==> config.mk <==
export PLATFORM = asap7
export DESIGN_NAME = cpu_multicycle
export DESIGN_NICKNAME = d
export VERILOG_FILES = /design/src/rtl/cpu_mc_pkg.sv /design/src/rtl/cpu_mc_alu.sv /design/src/rtl/cpu_multicycle.sv
export SDC_FILE = /design/constraint.sdc
export NUM_CORES = 1
export LEC_CHECK = 0
export BUFFER_PORTS_ARGS = -buffer_cell BUFx2_ASAP7_75t_R
export CAP_MARGIN = 20
export CORE_AREA = 1 1 16.9 17.1
export CORNER = BC
export DETAILED_ROUTE_END_ITERATION = 16
export DIE_AREA = 0 0 17.9 18.1
export SLEW_MARGIN = 20
export SYNTH_ARGS = -nofsm -noshare
export SYNTH_HDL_FRONTEND = slang
export SYNTH_SLANG_ARGS = --single-unit
export TNS_END_PERCENT = 50
==> constraint.sdc <==
# times in ps, capacitances in fF
create_clock -name clk -period 570 [get_ports clk]
set_input_delay 114 -clock clk [delete_from_list [all_inputs] [get_ports clk]]
set_output_delay 114 -clock clk [all_outputs]
set_load 0.5 [all_outputs]
==> src/rtl/cpu_mc_pkg.sv <==
// Shared definitions for the multicycle CPU: opcodes, FSM states and
// instruction field positions.
package cpu_mc_pkg;

    localparam int unsigned INSTR_W  = 16;
    localparam int unsigned NUM_REGS = 8;
    localparam int unsigned REG_AW   = 3;
    localparam int unsigned OPC_W    = 4;
    localparam int unsigned IMM_W    = 8;

    // Instruction field LSB positions
    localparam int unsigned OPC_LSB = 12;
    localparam int unsigned RD_LSB  = 9;
    localparam int unsigned RS1_LSB = 6;
    localparam int unsigned RS2_LSB = 3;
    localparam int unsigned IMM_LSB = 0;

    typedef enum logic [3:0] {
        OP_ADD   = 4'd0,
        OP_SUB   = 4'd1,
        OP_AND   = 4'd2,
        OP_OR    = 4'd3,
        OP_XOR   = 4'd4,
        OP_SHL   = 4'd5,
        OP_SHR   = 4'd6,
        OP_MOV   = 4'd7,
        OP_LDI   = 4'd8,
        OP_BEQZ  = 4'd9,
        OP_JMP   = 4'd10,
        OP_NOP11 = 4'd11,
        OP_NOP12 = 4'd12,
        OP_NOP13 = 4'd13,
        OP_NOP14 = 4'd14,
        OP_HALT  = 4'd15
    } opcode_e;

    typedef enum logic [1:0] {
        ST_FETCH = 2'd0,
        ST_EXEC  = 2'd1,
        ST_HALT  = 2'd2
    } state_e;

endpackage

==> src/rtl/cpu_mc_alu.sv <==
// Combinational ALU for register-register ops (opcodes 0..7).
// Ports: op - opcode, a - rs1 operand, b - rs2 operand, y - result.
// Non-ALU opcodes produce zero.
module cpu_mc_alu
    import cpu_mc_pkg::*;
#(
    parameter int unsigned DATA_W = 8
) (
    input  opcode_e             op,
    input  logic [DATA_W-1:0]   a,
    input  logic [DATA_W-1:0]   b,
    output logic [DATA_W-1:0]   y
);

    always_comb begin
        y = '0;
        case (op)
            OP_ADD:  y = a + b;
            OP_SUB:  y = a - b;
            OP_AND:  y = a & b;
            OP_OR:   y = a | b;
            OP_XOR:  y = a ^ b;
            OP_SHL:  y = {a[DATA_W-2:0], 1'b0};
            OP_SHR:  y = {1'b0, a[DATA_W-1:1]};
            OP_MOV:  y = a;
            default: y = '0;
        endcase
    end

endmodule

==> src/rtl/cpu_multicycle.sv <==
// Multicycle CPU core: FETCH/EXEC/HALT FSM, 8-entry register file, PC.
// Ports:
//   clk, rst_n         - clock, async active-low reset
//   imem_req/imem_addr - fetch request and address (PC), held until accepted
//   imem_valid/data    - fetch response; valid accepts the request in FETCH
//   retire             - one-cycle pulse during each EXEC
//   halted             - core stopped after HALT, leaves only via reset
//   dbg_raddr/rdata    - combinational register debug read
// Config macro: CPU_MULTICYCLE_R0_ZERO_EN makes r0 hardwired to zero.
module cpu_multicycle
    import cpu_mc_pkg::*;
#(
    parameter int unsigned DATA_W = 8,
    parameter int unsigned PC_W   = 8
) (
    input  logic                clk,
    input  logic                rst_n,
    output logic                imem_req,
    output logic [PC_W-1:0]     imem_addr,
    input  logic                imem_valid,
    input  logic [INSTR_W-1:0]  imem_data,
    output logic                retire,
    output logic                halted,
    input  logic [REG_AW-1:0]   dbg_raddr,
    output logic [DATA_W-1:0]   dbg_rdata
);

`ifdef CPU_MULTICYCLE_R0_ZERO_EN
    localparam logic R0_ZERO = 1'b1;
`else
    localparam logic R0_ZERO = 1'b0;
`endif

    state_e               state_q, state_d;
    logic [PC_W-1:0]      pc_q, pc_d;
    logic [INSTR_W-1:0]   ir_q, ir_d;
    logic [DATA_W-1:0]    regs_q [NUM_REGS];
    logic                 retire_q, retire_d;
    logic                 halted_q, halted_d;
    logic                 req_q;

    opcode_e              op;
    logic [REG_AW-1:0]    rd, rs1, rs2;
    logic [IMM_W-1:0]     imm;
    logic [DATA_W-1:0]    rd_val, rs1_val, rs2_val, alu_y, wr_data;
    logic                 wr_en, wr_en_eff;

    // Instruction field decode
    assign op  = opcode_e'(ir_q[OPC_LSB +: OPC_W]);
    assign rd  = ir_q[RD_LSB  +: REG_AW];
    assign rs1 = ir_q[RS1_LSB +: REG_AW];
    assign rs2 = ir_q[RS2_LSB +: REG_AW];
    assign imm = ir_q[IMM_LSB +: IMM_W];

    // Operand reads see pre-write values, so rd==rs uses the old value
    assign rd_val  = (R0_ZERO && rd  == '0) ? '0 : regs_q[rd];
    assign rs1_val = (R0_ZERO && rs1 == '0) ? '0 : regs_q[rs1];
    assign rs2_val = (R0_ZERO && rs2 == '0) ? '0 : regs_q[rs2];
    assign dbg_rdata = (R0_ZERO && dbg_raddr == '0) ? '0 : regs_q[dbg_raddr];

    cpu_mc_alu #(.DATA_W(DATA_W)) u_alu (
        .op (op),
        .a  (rs1_val),
        .b  (rs2_val),
        .y  (alu_y)
    );

    // Next-state, PC update and writeback selection
    always_comb begin
        state_d  = state_q;
        pc_d     = pc_q;
        ir_d     = ir_q;
        retire_d = 1'b0;
        halted_d = halted_q;
        wr_en    = 1'b0;
        wr_data  = alu_y;
        case (state_q)
            ST_FETCH: begin
                if (imem_valid) begin
                    ir_d     = imem_data;
                    state_d  = ST_EXEC;
                    retire_d = 1'b1;  // retire is high for the whole EXEC cycle
                end
            end
            ST_EXEC: begin
                state_d = ST_FETCH;
                pc_d    = pc_q + PC_W'(1);
                case (op)
                    OP_ADD, OP_SUB, OP_AND, OP_OR,
                    OP_XOR, OP_SHL, OP_SHR, OP_MOV: wr_en = 1'b1;
                    OP_LDI: begin
                        wr_en   = 1'b1;
                        wr_data = DATA_W'(imm);
                    end
                    OP_BEQZ: begin
                        if (rd_val == '0) pc_d = PC_W'(imm);
                    end
                    OP_JMP:  pc_d = PC_W'(imm);
                    OP_HALT: begin
                        pc_d     = pc_q;
                        state_d  = ST_HALT;
                        halted_d = 1'b1;
                    end
                    default: ;
                endcase
            end
            ST_HALT: ;
            default: state_d = ST_FETCH;
        endcase
    end

    assign wr_en_eff = wr_en && !(R0_ZERO && rd == '0);

    // State, PC, IR, register file and registered outputs
    always_ff @(posedge clk or negedge rst_n) begin
        if (!rst_n) begin
            state_q  <= ST_FETCH;
            pc_q     <= '0;
            ir_q     <= '0;
            retire_q <= 1'b0;
            halted_q <= 1'b0;
            req_q    <= 1'b1;
            for (int unsigned i = 0; i < NUM_REGS; i++) regs_q[i] <= '0;
        end else begin
            state_q  <= state_d;
            pc_q     <= pc_d;
            ir_q     <= ir_d;
            retire_q <= retire_d;
            halted_q <= halted_d;
            req_q    <= (state_d == ST_FETCH);
            if (wr_en_eff) regs_q[rd] <= wr_data;
        end
    end

    assign imem_req  = req_q;
    assign imem_addr = pc_q;
    assign retire    = retire_q;
    assign halted    = halted_q;

endmodule

==> impl_metrics.toml, run 1 <==
[floorplanning]
core_area_sq_um = 252
io_pins = 41
die_y_um = 18.1
placementRows = 59
initial_core_util_pct = 44.5
die_w_um = 17.9
die-area_sq_um = 324

[global_routing]
grt_usage_pct = 11.1
grt_overflow = 0
grt_pass1_vias = 7715
grt_pass1_wl_um = 4470
grt_max_degree = 93

[cts]
htree_levels = 3
holdBufCountCts = 0
clk_pin_slew_ps = 24
cts_setup_buffers = 0
clock-root-buffer = "BUFx4"
cts_tree = "done"
clock-sinks = 92
postCtsResizedCells = 0
clock_tree.buffer_depth = 2
clock_latency_ps = 52
cts_buffers = 9

[pwr]
ir_drop_mv = 6.39
p_leak_nw = 64.8
power_density_nw_per_um2 = 16000

[critical_path]
slowest_delay_ps = 85
critPathKind = "flop to flop"
crit_slowest_cell = "DFFASRHQNx1"
required_ps = 607
critical_path_arrival_ps = 507
cp_max_fo = 41
cp-start-kind = "flop"
crit_chain = "BUFx3 > INVx2 > NAND2x1 > AO32x1 > OR2x2 > OA33x2 > XNOR2x1 > XOR2x2 > AND3x2 > AO21x2 > OA22x2"
crit_path_end_kind = "flop"

[place]
post-place-cells = 1116
port_buffers = 40
placed_cell_area_sq_um = 118
dpl_worst_slack_ps = 121
gp_congestion = 0.611
dpl.hpwl_um = 2230

[sta]
period_share_pct = 82.5
setup_viol = 0
period_needed_ps = 470
finClkSkew_ps = 5.12
hold_viol = 0
timing.final.ws_setup_ps = 99.9
max_freq_mhz = 2130
holdWs_ps = 45.6
grt_setup_unrepaired = "no"
worst_pin_slew_ps = 226
fin_tns_setup_ps = 0
drv_slew = 0
slew_headroom_pct = 29.2

[yosys]
yosys.area.top_type = "DFFASRHQNx1"
synth_seq_area_share_pct = 31.1
yosysUniqueCellTypes = 42
avgSynthCellArea_sq_um = 0.122
mappedNetlistArea_sq_um = 112
synthAdderAreaFrac_pct = 1.18
ys_seq_elements = 92
synth_comb_area_leader = "compound AO/OA/AOI/OAI gates"
synth_compound_area_share_pct = 28.6
synth.most_common_cell = "NAND2x1"
postSynthCellCount = 921
netlist_top_cells_count = "NAND2x1 (144), INVx1 (95), DFFASRHQNx1 (92)"
yosys.area_share.simple_pct = 27.3
async_reset_ff_share_pct = 100
synth_ff_type = "DFFASRHQNx1"
synth_top_area_share_pct = 31.1
synth_xor_area_share_pct = 3.18
yosysWarnings = 1
synth_area_leaders = "DFFASRHQNx1 (31%), NAND2x1 (11%), OA211x2 (7.8%)"

[drt]
drtIter0Drc = 275
vias_per_cell = 8.10
drt_wl_total_um = 3020
drc = 0
drt_first_pass_iters = 4
vias = 9170
ant_nets = 0
wl_per_cell_um = 2.67

[finish]
fin_nets = 1033
drive_gt1_share_pct = 31.0
n_antenna_cell = 0
fillers = 1440
post_layout_nonfiller_instances = 1132
synthToLayoutAreaGrowth_pct = 7.13
fin_area_sq_um = 120

[status]
outcome = "completed"

[run]
max_cap_viol_count = 0

[worst_hold_path]
worstHoldPathType = "flop to flop"
==> cell families (layout without fill, tap and decap cells) <==
logic type / after synthesis / count (layout)
XOR/XNOR: 22 / 22
buffers and inverters: 161 / 163
other: 1 / 92
AND/OR/NAND/NOR: 343 / 343
flip-flops: 92 / 92
AO/OA/AOI/OAI: 293 / 293
adder cells (fa/ha/maj): 9 / 9
==> path summary, 6_finish.rpt <==
kind	start	endpoint	cells past startpoint	slack, ps
max in group asynchronous	rst_n	imem_req	2	411
worst min-delay path	imem_addr[3]	imem_addr[3]	1	46
min in group asynchronous	rst_n	ir_q[2]	2	71
worst max register to register	ir_q[3]	regs_q[31]	11	100
worst max-delay path	ir_q[3]	regs_q[31]	11	100
worst min register to register	imem_addr[3]	imem_addr[3]	1	46
==> state kept, by name, indices dropped and copies added (netlist names) <==
signal and flops:
ir_q 16, imem_req 1, state_q 2, halted 1, imem_addr 8, regs_q 64
==> report_power, final <==
part | switching [mW] | internal [mW] | leakage (nW)
Combinational | 0.566 | 0.614 | 52.6
Clock | 0.0961 | 0.0686 | 1.52
Sequential | 0.190 | 0.391 | 10.7
Total | 0.852 | 1.07 | 64.8
==> stage by stage <==
stage,util (%),total power [mW]
global placement,46.9,1.76
CTS,47.7,1.92
floorplan,-,1.60
detailed placement,46.9,1.75
global route,47.7,1.99
finish,47.7,1.93
==> cell type report <==
class,instances,area [sq um],share of cell area [%]
clock inverter,5,0.700,0.582
tap,118,3.44,2.86
inverter,97,4.29,3.56
clock buffer,11,1.39,1.15
multi-input combinational,667,67.7,56.3
sequential,92,34.9,29.0
tie,92,4.02,3.35
timing repair buffer,50,3.85,3.20
==> cells in the final DEF (no fill, tap or decap), drive strengths merged, types with 43 or more instances in the layout <==
cell type / n
NAND2: 144
INV: 101
DFFASRHQN: 92
TIEHI: 92
OA21: 79
OA211: 75
AO21: 75
BUF: 61
NOR2: 54
OR3: 43
==> worst max-delay path: cells and delay by family, from the launching register on <==
kind	cells	cell delay, ps
buffers and inverters	2	90
AND/OR/NAND/NOR	3	75
flip-flops	1	85
AO/OA/AOI/OAI	4	114
XOR/XNOR	2	57
==> routing by layer <==
metal | vias up | GRT usage [%] | share of wire, % | wire [um]
M1 | 3267 | - | - | -
M2 | 5192 | 28.1 | 40 | 1210
M3 | 642 | 21.9 | 48 | 1450
M4 | 69 | 2.12 | 9.9 | 300
M5 | 0 | 1.99 | 2.0 | 61
M6 | 0 | 0 | 0 | 0
M7 | - | 0 | 0 | 0
(Power assumes the default switching activity.)
==> inputs of run 2 (changes only) <==
clock period = 480 ps   (was 570 ps; I/O delays follow)
==> run 2 against run 1 <==
Combinational power grew 18%. Final cell count grew 0.18%. Global-route usage is essentially flat. Via count shrank 1.8%. Critical path type unchanged. Largest cell class unchanged. Largest power group unchanged.
==> impl_metrics.toml, run 2 (synthesis results as in run 1) <==
[status]
outcome = "completed"

[sta]
drv_slew = 0
hold_viol = 0
period_needed_ps = 445
finClkSkew_ps = 5.59
worst_pin_slew_ps = 218
setup_viol = 0
slew_headroom_pct = 31.8
holdWs_ps = 45.6
timing.final.ws_setup_ps = 34.6
grt_setup_unrepaired = "no"
period_share_pct = 92.8
fin_tns_setup_ps = 0
max_freq_mhz = 2250

[finish]
n_antenna_cell = 0
largest_reg_flops = 64
post-route-util_pct = 47.9
fin_nets = 1035
layout_common_cells = "NAND2x1 (144), INVx1 (95), DFFASRHQNx1 (92), TIEHIx1 (92), OA21x2 (79)"
synthToLayoutAreaGrowth_pct = 7.56
multi_input_area_sq_um = 67.7
mostFrequentLayoutCell = "NAND2x1"
post_layout_nonfiller_instances = 1134
regArea_sq_um = 34.9
drive_gt1_share_pct = 31.1
fillers = 1428
regMostFlops = "regs_q"
fin_area_sq_um = 121

[place]
dpl_worst_slack_ps = 63.6
dpl.hpwl_um = 2250
port_buffers = 40
placed_cell_area_sq_um = 118
post-place-cells = 1118
gp_congestion = 0.612

[global_routing]
use_m3_pct = 21.7
grt_pass1_vias = 7657
grt_pass1_wl_um = 4450
grt_usage_pct = 11.1
use_m4_pct = 2.17
use_m2_pct = 28.3
grt_overflow = 0
grt-busiest-layer = "M2"
grt_max_degree = 58

[floorplanning]
initial_core_util_pct = 44.5
placementRows = 59
die_w_um = 17.9
core_area_sq_um = 252
die-area_sq_um = 324
die_y_um = 18.1
io_pins = 41

[cts]
clock-sinks = 92
holdBufCountCts = 0
postCtsResizedCells = 0
cts_setup_buffers = 0
clk_pin_slew_ps = 25
cts_tree = "done"
cts_buffers = 9
clock_latency_ps = 53
htree_levels = 3
clock_tree.buffer_depth = 2
clock-root-buffer = "BUFx4"

[critical_path]
crit_path_end_kind = "flop"
path_delay_family = "compound AO/OA/AOI/OAI gates"
crit_start = "ir_q[3]"
cp-start-kind = "flop"
path_depth = 13
r2r_start = "ir_q[3]"
required_ps = 518
critPathKind = "flop to flop"
cp_max_fo = 57
crit_slowest_cell = "OA211x2"
slowest_delay_ps = 47
critical_path_arrival_ps = 483
cp_num_buf_inv = 1
reg2reg_to = "regs_q[28]"
reg2reg_slack_ps = 35
r2r_cells = 13
crit_chain = "BUFx6f > OA211x2 > OR3x1 > AND3x1 > XOR2x2 > FAx1 > AND2x2 > OR4x1 > OA33x2 > NOR2x1 > XNOR2x1 > AO221x1 > OA21x2"

[worst_hold_path]
min_path_cells = 1
worstHoldPathType = "flop to flop"
min_from = "imem_addr[3]"
min_to = "imem_addr[3]"

[pwr]
power_density_nw_per_um2 = 18800
p_leak_nw = 64.8
p_total_mw = 2.27
ir_drop_mv = 5.50

[drt]
ant_nets = 0
drtIter0Drc = 306
vias_per_cell = 7.94
drt_wl_total_um = 2990
drt_first_pass_iters = 4
drc = 0
wl_per_cell_um = 2.63
vias = 9007

[run]
max_cap_viol_count = 0
==> run 2: report_power, final <==
group | switching, mW | internal (mW)
combinational | 0.657 | 0.731
clock | 0.120 | 0.0700
sequential | 0.227 | 0.464
total | 1.00 | 1.26
==> run 2: how the worst max path moves through the flow <==
stage                       to  slack, ps
floorplan           regs_q[20]         57
global placement    regs_q[44]         65
detailed placement  regs_q[44]         64
CTS                 regs_q[44]         59
global route        regs_q[28]         38
finish              regs_q[28]         35
==> run 2: layout make-up <==
cell class	count	share of cell area [%]
clock buffer	10	0.954
tap	118	2.85
sequential	92	28.9
timing repair buffer	52	3.33
multi-input combinational	667	56.1
tie	92	3.33
inverter	97	3.55
clock inverter	6	1.03
==> run 2: routing by layer <==
metal,routed length [um],share of wire [%]
M7,0,0
M6,0,0
M5,53,1.8
M4,300,10
M3,1420,47
M2,1210,41
==> inputs of run 3 (changes only) <==
CORE_AREA = 1 1 16.1 16.3   (was 1 1 16.9 17.1)
DIE_AREA = 0 0 17.1 17.3   (was 0 0 17.9 18.1)
PLACE_DENSITY = 0.69   (was default)
==> run 3 against run 2 <==
Via count is 0.62% lower. Critical path type unchanged. Sequential power is essentially flat. Critical endpoint is now regs_q[20]. Register-to-register slack gained 7 ps. Setup slack better by 6.8 ps.
==> impl_metrics.toml, run 3 (synthesis results as in run 1) <==
[place]
gp_congestion = 0.618
port_buffers = 40
dpl.hpwl_um = 2100
placed_cell_area_sq_um = 118

[floorplanning]
die-area_sq_um = 296
core_area_sq_um = 228
die_y_um = 17.3
placementRows = 56
die_w_um = 17.1
io_pins = 41
initial_core_util_pct = 49.3

[global_routing]
grt_usage_pct = 11.1
grt_overflow = 0
grt_pass1_vias = 7497
grt_pass1_wl_um = 4190
grt_max_degree = 58

[finish]
regMostFlops = "regs_q"
mostFrequentLayoutCell = "NAND2x1"
layout_common_cells = "NAND2x1 (144), INVx1 (95), DFFASRHQNx1 (92), TIEHIx1 (92), OA21x2 (79)"
synthToLayoutAreaGrowth_pct = 6.94
n_antenna_cell = 0
largest_reg_flops = 64
drive_gt1_share_pct = 31.1
fin_nets = 1035
fin_area_sq_um = 120

[pwr]
p_total_mw = 2.25
power_density_nw_per_um2 = 18700
ir_drop_mv = 5.85
p_leak_nw = 64.7

[critical_path]
critPathKind = "flop to flop"
cp-start-kind = "flop"
crit_start = "ir_q[3]"
cp_max_fo = 57
critical_path_arrival_ps = 475
crit_path_end_kind = "flop"
r2r_start = "ir_q[3]"
required_ps = 516

[cts]
clk_pin_slew_ps = 23
cts_buffers = 9
clock_latency_ps = 52
htree_levels = 3
cts_setup_buffers = 0
clock-root-buffer = "BUFx4"
postCtsResizedCells = 0
clock_tree.buffer_depth = 2
clock-sinks = 92
holdBufCountCts = 0
cts_tree = "done"

[sta]
hold_viol = 0
grt_setup_unrepaired = "no"
period_share_pct = 91.4
holdWs_ps = 45.2
fin_tns_setup_ps = 0
drv_slew = 0
period_needed_ps = 439
finClkSkew_ps = 5.28
setup_viol = 0
worst_pin_slew_ps = 219
max_freq_mhz = 2280
slew_headroom_pct = 31.5

[drt]
wirelength_m2_um = 1060
drt_wl_total_um = 2800
drtIter0Drc = 327
wl_per_cell_um = 2.48
wl_m3_um = 1390
wl_m4_um = 279
vias = 8951
ant_nets = 0
vias_per_cell = 7.94
drc = 0
drt_first_pass_iters = 4

[status]
outcome = "completed"

[worst_hold_path]
min_from = "imem_addr[3]"
worstHoldPathType = "flop to flop"

[run]
max_cap_viol_count = 0
==> run 3: cell type report <==
| cell class | instances | area [sq um] |
|---|---|---|
| tie | 92 | 4.02 |
| multi-input combinational | 667 | 67.7 |
| inverter | 97 | 4.29 |
| fill | 1304 | 108 |
| timing repair buffer | 52 | 4.14 |
| clock inverter | 6 | 0.758 |
| sequential | 92 | 34.9 |
| clock buffer | 10 | 0.991 |
| tap | 112 | 3.27 |
==> run 3: path summary, 6_finish.rpt <==
kind                            slack, ps           end  depth (start not counted)
worst max-delay path                   41    regs_q[20]                         13
worst min-delay path                   45  imem_addr[3]                          1
worst max register to register         41    regs_q[20]                         13
worst min register to register         45  imem_addr[3]                          1
max in group asynchronous             304     regs_q[2]                          2
min in group asynchronous              64       ir_q[2]                          1
==> run 3: per-layer routing <==
| layer | GRT usage [%] | vias to the layer above |
|---|---|---|
| M7 | 0 | - |
| M6 | 0 | 0 |
| M5 | 1.98 | 2 |
| M4 | 1.94 | 79 |
| M3 | 23.0 | 589 |
| M2 | 27.1 | 5009 |
| M1 | - | 3272 |
==> run 3: power breakdown <==
group	internal (mW)	switching (mW)
Clock	0.0568	0.110
Sequential	0.464	0.224
Combinational	0.731	0.662
Total	1.25	0.996
==> run 3: per-stage QoR <==
stage               setup slack (ps)  instances  utilization, %
global placement                64.2       1112            51.9
finish                          41.5       1128            52.7
floorplan                       56.8       1012               -
global route                    26.6       1128            52.7
detailed placement              61.8       1112            51.9
CTS                             52.6       1128            52.7
==> run 3: worst max-delay path, cell delays in order (launching register included) <==
cell         delay [ps]
DFFASRHQNx1          45
BUFx6f               23
OA211x2              42
OR3x1                26
AND2x2               22
XOR2x2               27
FAx1                 29
AND2x2               26
OR4x1                25
OA33x2               35
NOR2x1               12
XNOR2x1              17
AO221x1              39
OA21x2               25
